**config.mk**
```make
export PLATFORM = ihp-sg13g2
export DESIGN_NAME = issue_scoreboard
export DESIGN_NICKNAME = d
export VERILOG_FILES = /design/src/rtl/issue_sb_pkg.sv /design/src/rtl/sb_counter_bank.sv /design/src/rtl/issue_scoreboard.sv
export SDC_FILE = /design/constraint.sdc
export NUM_CORES = 1
export LEC_CHECK = 0
export ABC_CLOCK_PERIOD_IN_PS = 1510
export BUFFER_PORTS_ARGS = -buffer_cell sg13g2_buf_2
export CAP_MARGIN = 20
export CORE_MARGIN = 24
export CORE_UTILIZATION = 60
export CTS_CLUSTER_DIAMETER = 60
export DETAILED_ROUTE_END_ITERATION = 7
export PLACE_DENSITY = 0.93
export SLEW_MARGIN = 15
export SYNTH_ARGS = -nofsm -noshare
export SYNTH_HDL_FRONTEND = slang
export SYNTH_SLANG_ARGS = --single-unit
```
**constraint.sdc**
```tcl
create_clock -name clk -period 1.51 [get_ports clk]
set_input_delay 0.0755 -clock clk [delete_from_list [all_inputs] [get_ports clk]]
set_output_delay 0.0755 -clock clk [all_outputs]
set_load 0.01 [all_outputs]
```
**src/rtl/issue_sb_pkg.sv**
```systemverilog
// Shared types and defaults for the issue scoreboard.
package issue_sb_pkg;

  localparam int unsigned SB_CNT_BITS = 2;

  typedef enum logic [1:0] {SB_RUN, SB_DRAIN, SB_HALT} sb_state_t;

endpackage

```
**src/rtl/sb_counter_bank.sv**
```systemverilog
// Per-register in-flight write counters for one register file.
// With SCOREBOARD_BYPASS_EN, a register whose last pending write retires this cycle reads as not busy.
module sb_counter_bank
  import issue_sb_pkg::*;
#(
  parameter int unsigned IDX_BITS = 4,
  parameter int unsigned CNT_BITS = SB_CNT_BITS,
  localparam int unsigned NREG = 2 ** IDX_BITS
) (
  input  logic                clk,
  input  logic                rst,
  input  logic                inc_en,
  input  logic [IDX_BITS-1:0] inc_idx,
  input  logic                dec_en,
  input  logic [IDX_BITS-1:0] dec_idx,
  output logic [NREG-1:0]     busy,
  output logic [NREG-1:0]     sat,
  output logic                all_zero,
  output logic                underflow
);

  localparam logic [CNT_BITS-1:0] CNT_MAX = '1;

  logic [CNT_BITS-1:0] cnt_q [NREG];
  logic [NREG-1:0]     inc_hit;
  logic [NREG-1:0]     dec_hit;

  // Retires against an empty counter are dropped and only reported.
  always_comb begin
    inc_hit  = '0;
    dec_hit  = '0;
    busy     = '0;
    sat      = '0;
    all_zero = 1'b1;
    for (int unsigned i = 0; i < NREG; i++) begin
      inc_hit[i] = inc_en && (inc_idx == IDX_BITS'(i));
      dec_hit[i] = dec_en && (dec_idx == IDX_BITS'(i)) && (cnt_q[i] != '0);
      busy[i]    = (cnt_q[i] != '0);
      sat[i]     = (cnt_q[i] == CNT_MAX);
`ifdef SCOREBOARD_BYPASS_EN
      if ((cnt_q[i] == CNT_BITS'(1)) && dec_hit[i]) begin
        busy[i] = 1'b0;
      end
`endif
      if (cnt_q[i] != '0) begin
        all_zero = 1'b0;
      end
    end
    underflow = dec_en && (cnt_q[dec_idx] == '0);
  end

  always_ff @(posedge clk or posedge rst) begin
    if (rst) begin
      for (int unsigned i = 0; i < NREG; i++) begin
        cnt_q[i] <= '0;
      end
    end else begin
      for (int unsigned i = 0; i < NREG; i++) begin
        if (inc_hit[i] && !dec_hit[i]) begin
          cnt_q[i] <= cnt_q[i] + CNT_BITS'(1);
        end else if (dec_hit[i] && !inc_hit[i]) begin
          cnt_q[i] <= cnt_q[i] - CNT_BITS'(1);
        end
      end
    end
  end

endmodule

```
**src/rtl/issue_scoreboard.sv**
```systemverilog
// Issue controller: RAW/saturation stalls on scalar and vector files, END drain and halt.
// Optional SCOREBOARD_BYPASS_EN lets a dependant issue in the cycle its last pending write retires.
module issue_scoreboard
  import issue_sb_pkg::*;
#(
  parameter int unsigned REGI_BITS = 4,
  parameter int unsigned VECT_BITS = 2,
  parameter int unsigned CNT_BITS  = SB_CNT_BITS
) (
  input  logic                 clk,
  input  logic                 rst,
  input  logic                 dec_valid_i,
  input  logic [REGI_BITS-1:0] dec_int_src1_i,
  input  logic [REGI_BITS-1:0] dec_int_src2_i,
  input  logic                 dec_use_int1_i,
  input  logic                 dec_use_int2_i,
  input  logic [VECT_BITS-1:0] dec_vec_src1_i,
  input  logic [VECT_BITS-1:0] dec_vec_src2_i,
  input  logic                 dec_use_vec1_i,
  input  logic                 dec_use_vec2_i,
  input  logic [REGI_BITS-1:0] dec_int_dest_i,
  input  logic                 dec_wr_int_i,
  input  logic [VECT_BITS-1:0] dec_vec_dest_i,
  input  logic                 dec_wr_vec_i,
  input  logic                 dec_end_i,
  input  logic                 flush_i,
  input  logic                 wb_int_we_i,
  input  logic [REGI_BITS-1:0] wb_int_dest_i,
  input  logic                 wb_vec_we_i,
  input  logic [VECT_BITS-1:0] wb_vec_dest_i,
  output logic                 stall_o,
  output logic                 issue_o,
  output logic                 halted_o,
  output logic                 underflow_o
);

  localparam int unsigned NINT = 2 ** REGI_BITS;
  localparam int unsigned NVEC = 2 ** VECT_BITS;

  sb_state_t       state_q, state_d;
  logic            halted_q, underflow_q;
  logic [NINT-1:0] int_busy, int_sat;
  logic [NVEC-1:0] vec_busy, vec_sat;
  logic            int_zero, vec_zero, int_uf, vec_uf;
  logic            hazard;

  sb_counter_bank #(.IDX_BITS(REGI_BITS), .CNT_BITS(CNT_BITS)) u_int_bank (
    .clk       (clk),
    .rst       (rst),
    .inc_en    (issue_o && dec_wr_int_i),
    .inc_idx   (dec_int_dest_i),
    .dec_en    (wb_int_we_i),
    .dec_idx   (wb_int_dest_i),
    .busy      (int_busy),
    .sat       (int_sat),
    .all_zero  (int_zero),
    .underflow (int_uf)
  );

  sb_counter_bank #(.IDX_BITS(VECT_BITS), .CNT_BITS(CNT_BITS)) u_vec_bank (
    .clk       (clk),
    .rst       (rst),
    .inc_en    (issue_o && dec_wr_vec_i),
    .inc_idx   (dec_vec_dest_i),
    .dec_en    (wb_vec_we_i),
    .dec_idx   (wb_vec_dest_i),
    .busy      (vec_busy),
    .sat       (vec_sat),
    .all_zero  (vec_zero),
    .underflow (vec_uf)
  );

  assign hazard = (dec_use_int1_i && int_busy[dec_int_src1_i])
               || (dec_use_int2_i && int_busy[dec_int_src2_i])
               || (dec_use_vec1_i && vec_busy[dec_vec_src1_i])
               || (dec_use_vec2_i && vec_busy[dec_vec_src2_i])
               || (dec_wr_int_i   && int_sat[dec_int_dest_i])
               || (dec_wr_vec_i   && vec_sat[dec_vec_dest_i]);

  always_comb begin
    state_d = state_q;
    stall_o = 1'b1;
    issue_o = 1'b0;
    case (state_q)
      SB_RUN: begin
        stall_o = rst || hazard;
        issue_o = dec_valid_i && !stall_o && !flush_i;
        if (issue_o && dec_end_i) begin
          state_d = SB_DRAIN;
        end
      end
      SB_DRAIN: begin
        if (int_zero && vec_zero && !wb_int_we_i && !wb_vec_we_i) begin
          state_d = SB_HALT;
        end
      end
      SB_HALT: state_d = SB_HALT;
      default: state_d = SB_RUN;
    endcase
  end

  always_ff @(posedge clk or posedge rst) begin
    if (rst) begin
      state_q     <= SB_RUN;
      halted_q    <= 1'b0;
      underflow_q <= 1'b0;
    end else begin
      state_q     <= state_d;
      halted_q    <= (state_d == SB_HALT);
      underflow_q <= underflow_q || int_uf || vec_uf;
    end
  end

  assign halted_o    = halted_q;
  assign underflow_o = underflow_q;

endmodule
```
==> metrics, run 1 <==
outcome=finished with violations; violated checks=negative setup slack; Area Overhead vs Synth=21.91%; top area cells in the synthesized netlist=dfrbpq_1, nand3_1, mux4_1; fraction of layout cells with a size suffix above 1=0.2226; final std cell area, no fill=7826 um2; Worst Path Arrival=1.93 ns; vias in the first global route=4,048; port bufs=40; die span in x=151.4 um; Starting DRT DRC Count=842; Pwr Total=0.003306 W; launching point of the worst reg2reg path=u_vec_bank.cnt_q[2]$_DFFE_PP0P_; hold slack=0.03328 ns; max-fanout violation count=0; Core ar.=10,140 um2; RSZ-0062 raised after global routing=true; Crit path required time=1.62 ns; CTS Root Cell=buf_4; hold buffer count at cts=0; yosys warns=1; Max-Cap Viols=0; Leak Pwr=roughly 210 nW; DP Wirelength=12,620 um; Netlist cell types=30; dpl ws=-0.1470 ns; final max-slew violation count=0; Worst-path clk slew=0.05 ns; top_reg_cell synth=dfrbpq_1; Post-Syn Instances=452; CTS H-Tree Depth=3; area of the mapped netlist=6419 um2; Worst Path Class, Setup=register to register; CP Max Fanout=8; crit end category=register; grt ovf=0; ant diodes=0; Die Area=22,930 um2; WL final=20,560 um; Peak VDD IR=4.138 mV; Synth Area per Inst=around 14 um2; antenna-violating nets left=0; Max transition margin=0.8566; area post-placement=between 7000 and 8000 um2; CTS tree=built; vias=approximately 4,800; worst-margin pin slew=0.3595 ns; flop2flop setup slack=-0.31 ns; Crit path largest cell delay=0.24 ns; reg2reg path depth=12; startpoint types=register; final setup fails=43; crit path to=u_int_bank.cnt_q[25]$_DFFE_PP0P_; CP max stage cell=mux4_1; Tot GR Track Use=0.1034; Worst-Skew Late Latency=0.24 ns; fin crit period=~1.8 ns; drt first pass iters=5; pwr dens=422.4 nW/um2; Final GP Congestion=0.5610; via/cell ratio=between 8 and 9; Final Hold Fails=0; top-count cell post-synth=nand3_1; die height=151.4 um; well tap count=0; cell row count=26; WL/cell=between 30 and 40 um; Tcrit/Tclk final=1.203; global-route wire length before repair=roughly 28,000 um; Max Clk Rate=0.5507 GHz; Crit. Startpoint=u_vec_bank.cnt_q[2]$_DFFE_PP0P_; synth cell count leaders=nand3_1, dfrbpq_1, nand4_1; sequential share of the synthesized area=0.3282; clk buf depth=2; initial antenna violation count=0; Layout Skew=0.007479 ns; DRC errors left=0; Nets=618; largest net degree at the start of global routing=9; Starting Density=0.6329; crit-path cells=buf_1 -> nor2_1 -> mux4_1 -> nor2b_1 -> nor4_2 -> buf_8 -> buf_1 -> buf_8 -> buf_8 -> buf_8 -> nand4_1 -> nand3_1; fin util=0.7716; Top Ports=41; Worst Hold Class=input pin to register; syn nets=between 400 and 500; synthesis-stage register bit count=43; most frequent CP cell=buf_8; slack of the critical path=-0.3060 ns; leading area contributor after synthesis=dfrbpq_1; Synth top area share=0.3282; Worst R2R End=u_int_bank.cnt_q[25]$_DFFE_PP0P_; clk sink count=43; CTS buffer count=9
## registers in the layout, summed over array words and instances, names as in the netlist
signal and count:
halted_o 1, underflow_o 1, u_int_bank.cnt_q 32, u_vec_bank.cnt_q 8, state_q 1
## what timing repair did
item                                    in CTS  in global routing
resized for setup                           44                 28
setup buffers                               25                 12
endpoints found under the setup margin      29                 43
pin swaps                                   20                 29
## how the worst min path moves through the flow
stage / slack (ns) / depth (start not counted) / from / endpoint
after global placement: 0.27 / 2 / dec_end_i / state_q[0]$_DFF_PP0_
after detailed placement: 0.27 / 2 / dec_end_i / state_q[0]$_DFF_PP0_
after floorplan: 0.17 / 2 / wb_int_we_i / underflow_o$_DFF_PP0_
final: 0.03 / 2 / dec_end_i / state_q[0]$_DFF_PP0_
after global routing: 0.01 / 2 / dec_end_i / state_q[0]$_DFF_PP0_
after CTS: 0.02 / 2 / dec_end_i / state_q[0]$_DFF_PP0_
## where the power goes
part	switching (W)	internal, W
clock network	0.000297	0.000230
registers	0.0000538	0.00165
logic	0.000527	0.000552
## cell usage in the layout (no fill, tap or decap), types with 14 or more instances in the layout
| master | synthesis | routed |
|---|---|---|
| nor2_1 | 35 | 24 |
| nor3_1 | 33 | 26 |
| dfrbpq_2 | 0 | 15 |
| nor2_2 | 7 | 18 |
| dfrbpq_1 | 43 | 28 |
| nand3_1 | 65 | 65 |
| buf_1 | 4 | 74 |
| a21oi_1 | 18 | 17 |
| inv_1 | 31 | 36 |
| mux4_1 | 14 | 14 |
| buf_2 | 10 | 55 |
| nand2_1 | 30 | 24 |
| o21ai_1 | 26 | 26 |
| nand4_1 | 43 | 43 |
| xor2_1 | 20 | 20 |
## cell families (layout without fill, tap and decap cells)
family	Yosys count	in the layout	share of synthesized area
buf+inv	58	190	0.07716
mux	18	18	0.09440
simple gates	265	265	0.3847
xor+xnor	20	20	0.04522
flops	43	43	0.3282
compound gates	48	48	0.07037
## metal layers
layer | wire length (um) | track usage
Metal2 | 8618 | 0.2666
Metal3 | 7914 | 0.1426
Metal4 | 3854 | 0.02125
Metal5 | 172 | 0
## critical path: cells and delay by family, from the launching register on
| kind | cells | cell delay [ns] |
|---|---|---|
| muxes | 1 | 0.24 |
| buffers and inverters | 6 | 0.60 |
| DFF | 1 | 0.22 |
| and+or+nand+nor | 5 | 0.61 |
## through the flow
| stage | cells | setup TNS [ns] |
|---|---|---|
| 6_report | 584 | -8.580 |
| 5_1_grt | 584 | -11.29 |
| 4_1_cts | 573 | -1.141 |
| 3_5_place_dp | 535 | -1.448 |
| 3_3_place_gp | 534 | 0 |
| 2_1_floorplan | 452 | 0 |
## cell type report
type / instances / area [um2]
clock buffer: 9 / 130.6
clock inverter: 5 / 27.22
fill: 357 / 2317
inverter: 31 / 168.7
multi-input combinational: 351 / 3935
sequential: 43 / 2134
timing repair buffer: 145 / 1430
No activity file was read; power rests on OpenSTA's default activity.
==> inputs of run 2 (changes only) <==
ABC_AREA = 1   (was not set)
CORE_UTILIZATION = 61   (was 60)
==> metrics, run 2 <==
Peak VDD IR=9.189 mV (was 4.138 mV); Nets=896 (was 618); Starting DRT DRC Count=864 (was 842); WL final=24,700 um (was 20,560 um); ant diodes=0 (unchanged); Max Clk Rate=0.4801 GHz (was 0.5507 GHz); clk buf depth=2 (unchanged); startpoint types=register (unchanged); Post-Syn Instances=679 (was 452); vias in the first global route=4,819 (was 4,048); leading area contributor after synthesis=dfrbpq_1 (unchanged); yosys warns=1 (unchanged); die span in x=156.3 um (was 151.4 um); worst-margin pin slew=0.3284 ns (was 0.3595 ns); top_reg_cell synth=dfrbpq_1 (unchanged); Worst Hold Class=input pin to register (unchanged); Worst Path Arrival=2.18 ns (was 1.93 ns); top area cells in the synthesized netlist=dfrbpq_1, nand2_1, nand3_1 (was dfrbpq_1, nand3_1, mux4_1); syn nets=716 (was 489); CTS Root Cell=buf_4 (unchanged); synth cell count leaders=nand2_1, inv_1, nand3_1 (was nand3_1, dfrbpq_1, nand4_1); Pwr Total=0.005398 W (was 0.003306 W); hold slack=0.05483 ns (was 0.03328 ns); hold buffer count at cts=0 (unchanged); largest net degree at the start of global routing=9 (unchanged); violated checks=negative setup slack (unchanged); well tap count=0 (unchanged); Top Ports=41 (unchanged); cell row count=27 (was 26); global-route wire length before repair=30,620 um (was 27,600 um); most common cell after layout, fill and taps aside=nand2_1 (was buf_1); drt first pass iters=5 (unchanged); Tcrit/Tclk final=1.379 (was 1.203); max-fanout violation count=0 (unchanged); area of the mapped netlist=7149 um2 (was 6419 um2); final setup fails=43 (unchanged); Starting Density=0.6486 (was 0.6329); commonest non-fill, non-tap cells in the layout=nand2_1, buf_1, inv_1 (was buf_1, nand3_1, buf_2); Biggest register=u_int_bank.cnt_q (unchanged); outcome=finished with violations (unchanged); Die Area=24,420 um2 (was 22,930 um2); fraction of layout cells with a size suffix above 1=0.2506 (was 0.2226); max reg flops=32 (unchanged); Leak Pwr=199.6 nW (was 212.4 nW); CTS buffer count=9 (unchanged); die height=156.3 um (was 151.4 um); Tot GR Track Use=0.1090 (was 0.1034); DRC errors left=0 (unchanged); Final GP Congestion=0.5894 (was 0.5610); grt ovf=0 (unchanged); Synth Area per Inst=10.53 um2 (was 14.20 um2); CP Max Fanout=5 (was 8); CTS H-Tree Depth=3 (unchanged); # fillers=362 (was 357); fin crit period=2.083 ns (was 1.816 ns); Synth top area share=0.2947 (was 0.3282); initial antenna violation count=0 (unchanged); top-count cell post-synth=nand2_1 (was nand3_1); Worst-Skew Late Latency=0.24 ns (about the same); via/cell ratio=6.952 (was 8.142); Worst-path clk slew=0.06 ns (was 0.05 ns); Netlist cell types=26 (was 30); Max transition margin=0.8690 (was 0.8566); crit end category=register (unchanged); slack of the critical path=-0.5729 ns (was -0.3060 ns); CTS tree=built (unchanged); Crit path required time=1.61 ns (was 1.62 ns); synthesis-stage register bit count=43 (unchanged); pwr dens=587.8 nW/um2 (was 422.4 nW/um2); Top Registers=u_int_bank.cnt_q: 32 flops, u_vec_bank.cnt_q: 8 flops (unchanged); clk sink count=43 (unchanged); sequential share of the synthesized area=0.2947 (was 0.3282); WL/cell=28.65 um (was 35.20 um); Max-Cap Viols=0 (unchanged); Inst Count DP=822 (was 535); Layout Skew=0.01223 ns (was 0.007479 ns); port bufs=40 (unchanged); vias=5,993 (was 4,755); final std cells w/o fill=862 (was 584); RSZ-0062 raised after global routing=true (unchanged); Final Hold Fails=0 (unchanged); Core ar.=11,020 um2 (was 10,140 um2); Worst Path Class, Setup=register to register (unchanged); antenna-violating nets left=0 (unchanged); DP Wirelength=14,770 um (was 12,620 um); final max-slew violation count=0 (unchanged); Area Overhead vs Synth=28.48% (was 21.91%)
-- run 2: changes by cell type after synthesis, moves of 12 or more --
cell / change
a21oi_1: -12
inv_1: +72
nand2_1: +223
xor2_1: -19
and2_1: -12
nor2_2: +18
nor3_1: -21
nor2_1: +24
o21ai_1: -22
mux4_1: -14
nand4_1: -16
nand3_1: +23
-- run 2: worst max-delay path, cell delays in order (launching register included) --
cell      delay (ns)
dfrbpq_2        0.22
nand2_2         0.05
nor2_1          0.06
nor2_2          0.09
a21oi_2         0.08
nor2b_1         0.10
nand3_1         0.19
nor2_2          0.12
nand2_2         0.06
nor3_2          0.15
buf_2           0.13
buf_8           0.10
buf_16          0.08
nand4_1         0.21
nand2_2         0.11
xor2_1          0.18
-- run 2: final timing paths --
kind,from,to,slack (ns),cells past startpoint
worst max-delay path,u_vec_bank.cnt_q[0]$_DFFE_PP0P_,u_vec_bank.cnt_q[0]$_DFFE_PP0P_,-0.57,15
worst min-delay path,dec_end_i,state_q[0]$_DFF_PP0_,0.05,2
worst max register to register,u_vec_bank.cnt_q[0]$_DFFE_PP0P_,u_vec_bank.cnt_q[0]$_DFFE_PP0P_,-0.57,15
worst min register to register,u_int_bank.cnt_q[7]$_DFFE_PP0P_,u_int_bank.cnt_q[7]$_DFFE_PP0P_,0.38,3
max in group asynchronous,rst,u_int_bank.cnt_q[15]$_DFFE_PP0P_,0.72,5
min in group asynchronous,rst,state_q[0]$_DFF_PP0_,0.29,3
-- run 2: cell type report --
| type | instances | area, um2 | share of cell area |
|---|---|---|---|
| flip-flops and latches | 43 | 2145 | 0.2335 |
| clock inverters | 5 | 27.22 | 0.002963 |
| clock buffers | 9 | 130.6 | 0.01422 |
| multi-input cells | 517 | 4589 | 0.4996 |
| repair buffers | 179 | 1669 | 0.1817 |
| inverters | 109 | 624.2 | 0.06796 |
-- run 2: cells by family (layout without fill, tap and decap cells) --
logic type | count (synthesis) | after routing | share of synthesized area
and+or+nand+nor | 500 | 500 | 0.5739
xor gates and xnor gates | 4 | 4 | 0.008122
AOI/OAI and AO/OA | 13 | 13 | 0.01853
DFF | 43 | 43 | 0.2947
buffers and inverters | 119 | 302 | 0.1048
-- run 2: through the flow --
step | setup TNS (ns) | utilization | setup slack, ns | area [um2]
floorplan | 0 | - | 0.05178 | 7149
global route | -20.15 | 0.8333 | -0.5704 | 9184
finish | -19.59 | 0.8333 | -0.5729 | 9184
global placement | -4.121 | 0.7481 | -0.1420 | 8246
detailed placement | -6.272 | 0.7481 | -0.2248 | 8246
CTS | -4.168 | 0.7944 | -0.1440 | 8756
-- run 2: power by group --
part           switching, W  internal (W)  total [W]
sequential         0.000296       0.00210    0.00239
combinational       0.00152      0.000932    0.00246
clock              0.000319      0.000230   0.000549
total               0.00214       0.00326    0.00540
-- run 2: repair_timing --
item,in CTS,in global routing
setup buffers,13,13
pin swaps,12,45
cloned,0,0
resized for setup,65,60
endpoints found under the setup margin,42,43
-- run 2: metal layers --
| layer | wire (um) | vias up | share of wire | track usage |
|---|---|---|---|---|
| Metal3 | 8950 | 821 | 0.36 | 0.1556 |
| Metal5 | 357 | - | 0.014 | 0 |
| Metal2 | 9749 | 2580 | 0.39 | 0.2749 |
| Metal1 | - | 2517 | - | - |
| Metal4 | 5639 | 75 | 0.23 | 0.02144 |
